## src/rtl/s_interp_param.sv

```systemverilog
// S-Machine multi-cycle interpreter: one instruction per start/done handshake,
// internal register file and flags, request/acknowledge data-memory port.
module s_interp_param #(
    parameter  int DATA_W = 16,
    parameter  int ADDR_W = 8,
    parameter  int NREG   = 4,
    localparam int REG_W  = (NREG > 1) ? $clog2(NREG) : 1
) (
    input  logic              clk,
    input  logic              rst,
    input  logic [DATA_W-1:0] inst,
    input  logic              start,
    output logic              busy,
    output logic              done,
    output logic              err,
    output logic [ADDR_W-1:0] PC,
    output logic              flag_z,
    output logic              flag_c,
    output logic              mem_req,
    output logic              mem_we,
    output logic [ADDR_W-1:0] mem_addr,
    output logic [DATA_W-1:0] mem_wdata,
    input  logic [DATA_W-1:0] mem_rdata,
    input  logic              mem_ack,
    input  logic [REG_W-1:0]  dbg_sel,
    output logic [DATA_W-1:0] dbg_data
);
    localparam logic [3:0] OP_LDI = 4'h0, OP_LD  = 4'h1, OP_INC = 4'h2, OP_ST  = 4'h3,
                           OP_ADD = 4'h4, OP_SUB = 4'h5, OP_OR  = 4'h6, OP_AND = 4'h7,
                           OP_XOR = 4'h8, OP_DEC = 4'h9, OP_JMP = 4'hA, OP_JZ  = 4'hB,
                           OP_JC  = 4'hC, OP_MOV = 4'hD, OP_ILL = 4'hF;

    typedef enum logic [1:0] {IDLE, EXEC, MEM, DONE} state_t;

    typedef struct packed {
        logic [3:0]        op;
        logic [REG_W-1:0]  rd;
        logic [REG_W-1:0]  rs;
        logic [ADDR_W-1:0] imm;
    } instr_t;

    state_t                       state, state_nxt;
    instr_t                       ir;
    logic [NREG-1:0][DATA_W-1:0]  regs;

    logic [DATA_W-1:0] a, b, alu_res;
    logic [DATA_W:0]   wide;
    logic              alu_c, wr_rd, upd_c, is_mem;
    logic [ADDR_W-1:0] pc_inc, pc_nxt;

    assign dbg_data = regs[dbg_sel];
    assign is_mem   = (ir.op == OP_LD) || (ir.op == OP_ST);
    assign pc_inc   = PC + ADDR_W'(1);

    always_ff @(posedge clk) begin
        if (rst) state <= IDLE;
        else     state <= state_nxt;
    end

    always_comb begin
        state_nxt = state;
        case (state)
            IDLE:    if (start) state_nxt = EXEC;
            EXEC:    state_nxt = is_mem ? MEM : DONE;
            MEM:     if (mem_ack) state_nxt = DONE;
            default: state_nxt = IDLE;
        endcase
    end

    // ALU and branch resolution for the latched instruction.
    always_comb begin
        a       = regs[ir.rd];
        b       = regs[ir.rs];
        wide    = '0;
        alu_res = '0;
        alu_c   = 1'b0;
        wr_rd   = 1'b0;
        upd_c   = 1'b0;
        pc_nxt  = pc_inc;
        case (ir.op)
            OP_LDI: begin alu_res = DATA_W'(ir.imm); wr_rd = 1'b1; end
            OP_MOV: begin alu_res = b; wr_rd = 1'b1; end
            OP_INC, OP_ADD: begin
                wide    = {1'b0, a} + ((ir.op == OP_INC) ? (DATA_W+1)'(1) : {1'b0, b});
                alu_res = wide[DATA_W-1:0];
                alu_c   = wide[DATA_W];
                wr_rd   = 1'b1;
                upd_c   = 1'b1;
            end
            OP_SUB, OP_DEC: begin
                // top bit of the widened difference is the unsigned borrow
                wide    = {1'b0, a} - ((ir.op == OP_DEC) ? (DATA_W+1)'(1) : {1'b0, b});
                alu_res = wide[DATA_W-1:0];
                alu_c   = wide[DATA_W];
                wr_rd   = 1'b1;
                upd_c   = 1'b1;
            end
            OP_OR:  begin alu_res = a | b; wr_rd = 1'b1; upd_c = 1'b1; end
            OP_AND: begin alu_res = a & b; wr_rd = 1'b1; upd_c = 1'b1; end
            OP_XOR: begin alu_res = a ^ b; wr_rd = 1'b1; upd_c = 1'b1; end
            OP_JMP: pc_nxt = ir.imm;
            OP_JZ:  if (flag_z) pc_nxt = ir.imm;
            OP_JC:  if (flag_c) pc_nxt = ir.imm;
            default: ;
        endcase
    end

    always_ff @(posedge clk) begin
        if (rst) begin
            ir        <= '0;
            regs      <= '0;
            busy      <= 1'b0;
            done      <= 1'b0;
            err       <= 1'b0;
            PC        <= '0;
            flag_z    <= 1'b0;
            flag_c    <= 1'b0;
            mem_req   <= 1'b0;
            mem_we    <= 1'b0;
            mem_addr  <= '0;
            mem_wdata <= '0;
        end else begin
            // status outputs track the state being entered so they stay registered
            busy <= (state_nxt != IDLE);
            done <= (state_nxt == DONE);
            err  <= (state_nxt == DONE) && (ir.op == OP_ILL);
            case (state)
                IDLE: if (start) ir <= instr_t'({inst[DATA_W-1 -: 4 + 2*REG_W], inst[ADDR_W-1:0]});
                EXEC: begin
                    if (is_mem) begin
                        mem_req   <= 1'b1;
                        mem_we    <= (ir.op == OP_ST);
                        mem_addr  <= ir.imm;
                        mem_wdata <= a;
                    end else begin
                        if (wr_rd) begin
                            regs[ir.rd] <= alu_res;
                            flag_z      <= (alu_res == '0);
                        end
                        if (upd_c) flag_c <= alu_c;
                        PC <= pc_nxt;
                    end
                end
                MEM: if (mem_ack) begin
                    mem_req <= 1'b0;
                    PC      <= pc_inc;
                    if (ir.op == OP_LD) begin
                        regs[ir.rd] <= mem_rdata;
                        flag_z      <= (mem_rdata == '0);
                    end
                end
                default: ;
            endcase
        end
    end
endmodule

```

## config.mk

```make
export PLATFORM = asap7
export DESIGN_NAME = s_interp_param
export DESIGN_NICKNAME = d
export VERILOG_FILES = /design/src/rtl/s_interp_param.sv
export SDC_FILE = /design/constraint.sdc
export NUM_CORES = 1
export LEC_CHECK = 0
export BUFFER_PORTS_ARGS = -buffer_cell BUFx2_ASAP7_75t_R
export CORE_ASPECT_RATIO = 0.8
export CORE_MARGIN = 1
export CORE_UTILIZATION = 50
export CORNER = TC
export CTS_CLUSTER_DIAMETER = 40
export CTS_CLUSTER_SIZE = 14
export DETAILED_ROUTE_END_ITERATION = 10
export PLACE_DENSITY = 0.81
export SETUP_SLACK_MARGIN = 10.0
export SLEW_MARGIN = 20
export SYNTH_ARGS = -nofsm -noshare
export SYNTH_HDL_FRONTEND = slang
export SYNTH_SLANG_ARGS = --single-unit
```

## constraint.sdc

```tcl
# times in ps, capacitances in fF
create_clock -name clk -period 1040 [get_ports clk]
set_input_delay 52 -clock clk [delete_from_list [all_inputs] [get_ports clk]]
set_output_delay 52 -clock clk [all_outputs]
set_load 0.5 [all_outputs]
```

==> run_results.csv, run 1 <==
group,metric,value,unit
run_status,outcome,"finished clean",
floorplanning,die_h,18.6,um
timing,holdWs,12.6,ps
synthesis,syn_nets,1493,
routing,wl_per_cell,2.89,um
timing,final_max_slew_viol_count,0,
final_layout,fillers,1686,
final_layout,final_cell_area,182,um2
final_layout,seq_area,35.3,um2
synthesis,synth_comb_area_leader,"compound AO/OA/AOI/OAI gates",
clock_tree,cts_setup_buffers,0,
timing,finalSetupTns,0,ps
worst_hold_path,holdCritPathClass,"in2reg",
floorplanning,fp-row-count,61,
power_and_ir_drop,ir_worst_vdd,1290,uV
timing,setup_viol,0,
power_and_ir_drop,power.total,774,uW
clock_tree,clkTransAtPathRegs,16,ps
place,port_buffers,92,
job,cap_violations,0,
clock_tree,cts.path.max_buffers,2,
global_route,track_usage,0.131,
global_route,grt_pass1_wl,6.92,mm
setup_path,slowest_delay,82,ps
timing,finClkSkew,6.17,ps
power_and_ir_drop,leakage,172,nW
setup_path,crit_family,"compound AO/OA/AOI/OAI gates",
final_layout,drive_gt1_frac,0.418,
routing,drcViolationCount,0,
power_and_ir_drop,p_seq_frac,0.222,
floorplanning,start_util,0.504,
routing,ant_nets,0,
setup_path,timing.critical_path.slowest_stage_cell,"OA211x2",
floorplanning,die_area,422,um2
clock_tree,cts_resized,0,
final_layout,fin_nets,1526,
synthesis,avgSynthCellArea,0.118,um2
final_layout,antenna_cells,0,
synthesis,synth_top_flop_cell,"DFFHQNx1",
setup_path,cp-start-kind,"flop",
synthesis,ys_ff_latch,121,
clock_tree,root_buffer,"BUFx4",
global_route,grt_max_degree,103,
timing,min_period_over_period,0.623,
routing,wl_m2,1.58,mm
power_and_ir_drop,combPwrFrac,0.530,
setup_path,arrival,720,ps
timing,relSlewSlack,0.219,
routing,dr.pass1.iters,4,
routing,wirelength,4.69,mm
timing,final_hold_viol_count,0,
power_and_ir_drop,p_switching,303,uW
setup_path,cp_common_cell,"AOI221x1",
routing,num_vias,14500,
routing,wl_m4,720,um
synthesis,synth_fa_ha_area_frac,0.0123,
global_route,grt_overflow_total,0,
clock_tree,htreeDepth,4,
timing,fin_crit,648,ps
clock_tree,numClockSinks,121,
routing,via_per_inst,8.93,
final_layout,syn2layout_area_growth,6.15,%
timing,worstMarginPinSlew,250,ps
timing,rsz0062_at_grt,"false",
clock_tree,cts_tree,"built",
clock_tree,numCtsBuffers,17,
setup_path,crit_fanout,26,
synthesis,seq_area_frac_synth,0.205,
setup_path,cp-end-kind,"flop",
power_and_ir_drop,internal_power,470,uW
place,place_hpwl,3.50,mm
synthesis,yosys_warnings,1,
timing,fmax,1.54,GHz
power_and_ir_drop,clkPwrFrac,0.247,
power_and_ir_drop,p_sw_frac,0.392,
floorplanning,die_w,22.7,um
setup_path,crit_path_cell_trace,"BUFx3 -> INVx2 -> OA211x2 -> OAI21x1 -> INVx1 -> FAx1 -> AOI221x1 -> OA31x2 -> AO221x2 -> AO21x1 -> XOR2x2 -> AOI221x1 -> AND5x1 -> AO31x2",
routing,wl_m3,2.24,mm
final_layout,final_cells,1621,
place,dpl_cell_area,174,um2
setup_path,crit_type,"reg2reg",
synthesis,syn_area,172,um2
setup_path,crit_buf_inv,3,
setup_path,worstPathRequired,1112,ps
synthesis,synth-xor-area-share,0.0524,
place,placed_cells_incl_taps,1568,
power_and_ir_drop,p_per_area,4240,mW/mm2
final_layout,multi_input_area,122,um2
synthesis,synthSimpleGateAreaFrac,0.263,
global_route,grt_pass1_vias,12600,
synthesis,synthesis.instances,1453,
clock_tree,ctsHoldBuffers,17,
place,place_congestion,0.655,
synthesis,synthArstFlopShare,0,
floorplanning,ioPinCount,93,
floorplanning,design.core.area,341,um2
clock_tree,clkLatencyLatePin,88,ps
routing,dr.first_iter.drc_count,483,
synthesis,ys_types,49,
synthesis,synth_compound_area_frac,0.380,
[cell families (layout without fill, tap and decap cells)]
logic type	after synthesis	in the layout
adder cells (fa/ha/maj)	15	15
AO/OA/AOI/OAI	522	522
flip-flops	121	121
buffers and inverters	237	283
AND/OR/NAND/NOR	502	502
XOR/XNOR	56	56
[per-stage QoR]
step | utilization | setup WS, ps
floorplan | - | 539
global placement | 0.510 | 425
detailed placement | 0.510 | 414
CTS | 0.534 | 409
global route | 0.535 | 376
finish | 0.535 | 392
[path summary, 6_finish.rpt]
check | end | start | slack (ps) | depth (start not counted)
worst min register to register | regs[15] | regs[15] | 64 | 2
worst min-delay path | ir[3] | inst[3] | 13 | 3
worst max-delay path | flag_z | ir[9] | 392 | 14
worst max register to register | flag_z | ir[9] | 392 | 14
[state kept, by name, summed over array words and instances, names as in the netlist]
register   cells
regs          64
ir            16
mem_wdata     16
PC             8
mem_addr       8
state          2
busy           1
done           1
err            1
flag_c         1
flag_z         1
mem_req        1
mem_we         1
[layout make-up]
cell class	count	area share
multi-input cells	1095	0.666
flip-flops and latches	121	0.194
repair buffers	124	0.0520
clock buffers	26	0.0327
inverters	127	0.0313
well taps	122	0.0195
clock inverters	6	0.00464
[power by group through the flow]
stage | Combinational (mW) | Clock, mW | Sequential, mW
2_1_floorplan | 0.364 | 0 | 0.170
3_3_place_gp | 0.396 | 0 | 0.176
3_5_place_dp | 0.400 | 0 | 0.176
4_1_cts | 0.404 | 0.192 | 0.172
5_1_grt | 0.422 | 0.197 | 0.173
6_report | 0.410 | 0.191 | 0.172
[layer usage]
layer	track usage	share of wire	vias up
M5	0.0274	0.026	6
M4	0.0552	0.15	137
M6	0	0.0049	0
M1	-	-	5272
M7	0	0	-
M2	0.297	0.34	7772
M3	0.261	0.48	1284
[cell usage in the layout, fill, tap and decap left out, drive strengths merged, types with 18 or more instances in the layout]
cell type and count:
AND2 86, AND3 30, AO21 116, AO211 29, AO221 22, AOI21 28, AOI211 28, BUF 150
DFFHQN 121, INV 132, NAND2 199, NOR2 60, OA21 47, OA211 168, OAI21 18, OR2 43
OR3 35, OR4 20, XNOR2 45
[synthesized netlist by cell type, drive strengths merged (11+ instances only)]
cell type  instances  area share
BUF              110       0.054
OAI21             18       0.012
DFFHQN           121        0.21
AND3              30       0.015
AOI221            13       0.015
OA211            168        0.11
AO32              15       0.010
AO221             22       0.019
AND4              14      0.0083
AO211             29       0.039
XNOR2             45       0.042
MAJ               13      0.0099
INV              127       0.033
AOI211            28       0.029
OR3               35       0.018
AND2              86       0.044
OA21              47       0.028
OR2               43       0.022
AO21             116       0.059
OR4               20       0.012
NAND2            199        0.10
AOI21             28       0.019
XOR2              11       0.010
NOR2              60       0.031
[worst register-to-register path, delay by kind of cell, from the launching register on]
kind | cells | stage delay, ps
XOR/XNOR | 1 | 27
flip-flops | 1 | 50
buffers and inverters | 3 | 155
AO/OA/AOI/OAI | 8 | 313
AND/OR/NAND/NOR | 1 | 55
adder cells (fa/ha/maj) | 1 | 34
Power figures use the tool's default switching activity.
==> run 2, diff against run 1 <==
ABC_AREA = 1   (was unset)
PLACE_DENSITY = 0.84   (was 0.81)
clock period = 520 ps   (was 1040 ps; I/O delays follow)
==> run 2 against run 1 <==
Net effect:
- maximum frequency up 30%
- sequential power is 110% higher
- cell count rose by 11%
- count of clock-buffer cells in the layout shrank 6
- die area is 0.97% lower
- via count decreased by 2.1%
- setup slack worse by 370 ps
- worst hold slack worse by 9.3 ps
- combinational power is 130% higher
- clock skew rose by 1.5 ps
- largest cell class unchanged
- largest power group unchanged
==> run_results.csv, run 2 <==
group,metric,value,unit
final_layout,regMostFlops,"regs",
floorplanning,die_h,18.5,um
synthesis,synth_top_area_frac,0.208,
global_route,track_usage,0.123,
clock_tree,clkLatencyLatePin,89,ps
floorplanning,die_w,22.6,um
synthesis,ys_types,44,
clock_tree,htreeDepth,4,
routing,drcViolationCount,0,
final_layout,final_common_cell,"INVx1",
setup_path,crit_fanout,8,
routing,wl_per_cell,2.40,um
global_route,grt_pass1_wl,6.55,mm
synthesis,synth_most_common_cell,"INVx1",
synthesis,synth.area.top_cells,"DFFHQNx1 (21%), AOI21x1 (11%), NAND2x1 (9.6%)",
final_layout,final_cell_area,188,um2
timing,min_period_over_period,0.963,
timing,final_max_slew_viol_count,0,
timing,fmax,2.00,GHz
place,port_buffers,92,
global_route,grt_max_degree,65,
floorplanning,fp-row-count,60,
job,cap_violations,0,
global_route,grt_pass1_vias,12500,
synthesis,synth_common_cells,"INVx1 (203), NAND2x1 (186), AO21x1 (170), NOR2x1 (156), AOI21x1 (155)",
routing,ant_nets,0,
floorplanning,design.core.area,333,um2
setup_path,cp-start-kind,"flop",
setup_path,timing.critical_path.slowest_stage_cell,"DFFHQNx2",
final_layout,syn2layout_area_growth,10.6,%
setup_path,arrival,571,ps
final_layout,mostFrequentLayoutCells,"INVx1 (201), NAND2x1 (184), AO21x1 (170)",
clock_tree,numCtsBuffers,17,
run_status,outcome,"finished clean",
synthesis,ys_ff_latch,121,
setup_path,crit_type,"reg2reg",
place,dpl_cell_area,176,um2
power_and_ir_drop,ir_worst_vdd,4020,uV
timing,holdWs,3.34,ps
timing,relSlewSlack,0.251,
power_and_ir_drop,p_per_area,8690,mW/mm2
timing,final_hold_viol_count,0,
routing,wirelength,4.32,mm
place,place_congestion,0.626,
synthesis,avgSynthCellArea,0.111,um2
clock_tree,numClockSinks,121,
clock_tree,clkTransAtPathRegs,16,ps
synthesis,synthesis.instances,1537,
power_and_ir_drop,power.total,1.63,mW
timing,setup_viol,0,
place,place_hpwl,3.37,mm
synthesis,seq_area_frac_synth,0.208,
routing,num_vias,14200,
worst_hold_path,holdCritPathClass,"in2reg",
timing,rsz0062_at_grt,"false",
final_layout,largest_register_ffs,64,
setup_path,crit_family,"simple AND/OR/NAND/NOR gates",
setup_path,slowest_delay,79,ps
setup_path,worstPathRequired,591,ps
setup_path,cp-end-kind,"flop",
clock_tree,cts.path.max_buffers,2,
clock_tree,cts_tree,"built",
clock_tree,root_buffer,"BUFx4",
final_layout,drive_gt1_frac,0.285,
synthesis,syn_area,170,um2
synthesis,synthArstFlopShare,0,
routing,via_per_inst,7.86,
global_route,grt_overflow_total,0,
synthesis,syn_nets,1577,
final_layout,antenna_cells,0,
timing,finClkSkew,7.69,ps
floorplanning,start_util,0.510,
routing,dr.pass1.iters,6,
power_and_ir_drop,leakage,185,nW
timing,finalSetupTns,0,ps
routing,dr.first_iter.drc_count,204,
setup_path,crit_start,"ir[10]",
synthesis,yosys_warnings,1,
synthesis,synth_area_leader_cell,"DFFHQNx1",
setup_path,crit_buf_inv,3,
floorplanning,ioPinCount,93,
floorplanning,die_area,418,um2
timing,worstMarginPinSlew,240,ps
timing,fin_crit,501,ps
final_layout,reg_top3,"regs (64), ir (16), mem_wdata (16)",
setup_path,crit_path_cell_trace,"INVx5 -> BUFx3 -> NOR2x1 -> OAI21x1 -> NAND2x2 -> INVx4 -> NAND2x1 -> NAND2x1 -> OAI21x1 -> AOI21x1 -> OAI21x1 -> XOR2x1 -> AOI21x1 -> NAND2x1 -> NOR2x1 -> OR3x1 -> AOI21x1",
final_layout,fin_nets,1709,
synthesis,synth_top_flop_cell,"DFFHQNx1",
worst_hold_path,hold_start,"inst[10]",
setup_path,reg2reg_from,"ir[10]",
-- run 2: changes by cell type after synthesis, sizes merged, moves of 34 or more --
cell	delta
AND2	-45
NOR2	+118
XNOR2	-35
BUF	-35
OR2	-34
INV	+95
OA211	-140
AO21	+55
AOI21	+127
OAI21	+106
-- run 2: logic make-up after synthesis --
kind of cell	share of synthesized area
buf+inv	0.104
compound gates	0.386
flops	0.208
fa+ha+maj	0.00317
xor+xnor	0.0361
simple gates	0.263
-- run 2: cell type report --
| class | count | area, um2 |
|---|---|---|
| clock buffers | 20 | 4.04 |
| fillers | 1616 | 145 |
| clock inverters | 12 | 1.90 |
| inverters | 222 | 10.4 |
| multi-input cells | 1120 | 117 |
| flip-flops and latches | 121 | 35.3 |
| well taps | 120 | 3.50 |
| repair buffers | 187 | 15.7 |
-- run 2: path summary, 6_finish.rpt --
| check | end | slack, ps | cells after the start |
|---|---|---|---|
| setup reg to reg | regs[41] | 19 | 17 |
| hold reg to reg | PC[2] | 62 | 1 |
| setup / recovery | regs[41] | 19 | 17 |
| hold / removal | ir[10] | 3 | 5 |
-- run 2: routing by layer --
metal,track usage,share of wire,routed length (um),up-vias
M5,0.0222,0.022,93,4
M4,0.0344,0.16,683,128
M3,0.245,0.49,2110,1248
M1,-,-,-,5323
M2,0.298,0.33,1430,7462
M6,0,0.00069,3,0
M7,0,0,0,-
-- run 2: stage by stage --
stage,instances,setup slack [ps],utilization
after floorplan,1537,43.6,-
after global placement,1705,7.98,0.528
after detailed placement,1705,1.52,0.528
after CTS,1773,9.69,0.554
after global routing,1802,7.26,0.564
final,1802,19.4,0.564
-- run 2: report_power, final --
part           internal [mW]  switching, mW  total, mW
sequential             0.331         0.0344      0.366
combinational          0.347          0.602      0.949
clock                  0.175          0.144      0.320
total                  0.854          0.780       1.63
-- run 2: worst min-delay path, stage by stage --
cell     delay, ps
BUFx2           15
BUFx2           17
INVx1            8
NAND2x1          8
OA211x2         31
-- run 2: repair_timing --
item,CTS,global route
resized for setup,5,9
hold buffers,32,2
setup endpoints to repair,21,13
pin swaps,0,10
setup buffers,4,24
endpoints found under the hold margin,73,4
gates cloned,0,1
==> run 3, diff against run 2 <==
RECOVER_POWER = 100   (was unset)
==> run 3 against run 2 <==
Net effect:
- sequential share of layout area is essentially flat
- combinational power is essentially flat
- sequential cell count is the same
- largest cell class unchanged
==> run_results.csv, run 3 (synthesized netlist as in run 2, its figures left out) <==
group,metric,value,unit
run_status,outcome,"finished clean",
global_route,grt_max_degree,65,
floorplanning,design.core.area,333,um2
final_layout,multi_input_area,117,um2
job,cap_violations,0,
setup_path,cp-start-kind,"flop",
final_layout,fillers,1621,
power_and_ir_drop,ir_worst_vdd,3990,uV
place,port_buffers,92,
clock_tree,clkTransAtPathRegs,16,ps
final_layout,regMostFlops,"regs",
timing,finClkSkew,7.19,ps
timing,finalSetupTns,0,ps
routing,num_vias,14100,
floorplanning,ioPinCount,93,
timing,relSlewSlack,0.240,
timing,setup_viol,0,
final_layout,final_common_cell,"INVx1",
power_and_ir_drop,leakage,184,nW
clock_tree,clkLatencyLatePin,88,ps
routing,wl_per_cell,2.40,um
setup_path,worstPathRequired,589,ps
global_route,grt_pass1_vias,12500,
place,place_congestion,0.626,
routing,wirelength,4.32,mm
floorplanning,die_w,22.6,um
clock_tree,cts.path.max_buffers,2,
final_layout,syn2layout_area_growth,10.5,%
setup_path,crit_type,"reg2reg",
clock_tree,numClockSinks,121,
timing,fmax,2.00,GHz
final_layout,antenna_cells,0,
clock_tree,numCtsBuffers,17,
final_layout,mostFrequentLayoutCells,"INVx1 (203), NAND2x1 (185), AO21x1 (171)",
floorplanning,start_util,0.510,
timing,final_max_slew_viol_count,0,
routing,dr.first_iter.drc_count,210,
routing,via_per_inst,7.84,
final_layout,seq_area,35.3,um2
floorplanning,die_area,418,um2
final_layout,fin_util,0.564,
clock_tree,root_buffer,"BUFx4",
floorplanning,die_h,18.5,um
final_layout,reg_top3,"regs (64), ir (16), mem_wdata (16)",
floorplanning,fp-row-count,60,
timing,worstMarginPinSlew,243,ps
setup_path,crit_fanout,8,
clock_tree,cts_tree,"built",
timing,final_hold_viol_count,0,
place,place_hpwl,3.37,mm
timing,fin_crit,501,ps
power_and_ir_drop,p_per_area,8680,mW/mm2
final_layout,largest_register_ffs,64,
routing,drcViolationCount,0,
place,dp_slack,1.52,ps
timing,min_period_over_period,0.963,
setup_path,cp-end-kind,"flop",
worst_hold_path,holdCritPathClass,"in2reg",
final_layout,drive_gt1_frac,0.282,
global_route,grt_pass1_wl,6.55,mm
global_route,grt_overflow_total,0,
clock_tree,htreeDepth,4,
global_route,track_usage,0.123,
routing,dr.pass1.iters,6,
routing,ant_nets,0,
timing,worst_slack,19.4,ps
setup_path,arrival,570,ps
final_layout,fin_nets,1709,
timing,rsz0062_at_grt,"false",
[run 3: metrics by stage]
step                      instances  area [um2]  total power [mW]  hold WS (ps)
after floorplan                1537         170              1.17          50.7
after global placement         1705         176              1.26          61.5
after detailed placement       1705         176              1.28          61.9
after CTS                      1773         185              1.60          1.41
after global routing           1802         188              1.68         0.853
final                          1802         188              1.63          4.28
[run 3: routing by layer]
metal	part of all wire	routed length (um)	track usage	up-vias
M7	0	0	0	-
M6	0.00093	4	0	0
M5	0.021	92	0.0222	4
M4	0.16	701	0.0344	120
M3	0.49	2100	0.245	1231
M2	0.33	1420	0.298	7447
M1	-	-	-	5323
[run 3: area by class of cell]
cell class / count / area share
flip-flops and latches: 121 / 0.188
inverters: 222 / 0.0551
clock inverters: 12 / 0.0101
clock buffers: 20 / 0.0215
multi-input cells: 1120 / 0.623
well taps: 120 / 0.0186
repair buffers: 187 / 0.0832
[run 3: where the power goes]
group	leakage [nW]	internal, mW	switching (mW)
clock	7.61	0.175	0.144
combinational	150	0.346	0.601
sequential	26.9	0.331	0.0341
total	184	0.852	0.779
[run 3: timing repair]
| action | 4_1_cts | 5_1_grt |
|---|---|---|
| hold endpoints to repair | 73 | 4 |
| endpoints found under the setup margin | 21 | 13 |
| setup buffers | 4 | 24 |
| resized for setup | 5 | 9 |
| hold buffers | 32 | 2 |
| pin swaps | 0 | 10 |
| cloned | 0 | 1 |
[run 3: final timing paths]
check           start       end  slack, ps  cells past startpoint
min reg2reg     PC[2]     PC[2]         62                      1
max            ir[10]  regs[41]         19                     17
max reg2reg    ir[10]  regs[41]         19                     17
min          inst[10]    ir[10]          4                      5
[run 3: worst max-delay path, stage by stage, from the launching register on]
cell and delay (ps):
DFFHQNx2 78, INVx5 21, BUFx3 24, NOR2x1 11, OAI21x1 15, NAND2x2 36
INVx4 18, NAND2x1 28, NAND2x1 16, OAI21x1 34, AOI21x1 26, OAI21x1 28
XOR2x1 28, AOI21x1 12, NAND2x1 25, NOR2x1 26, OR3x1 36, AOI21x1 13
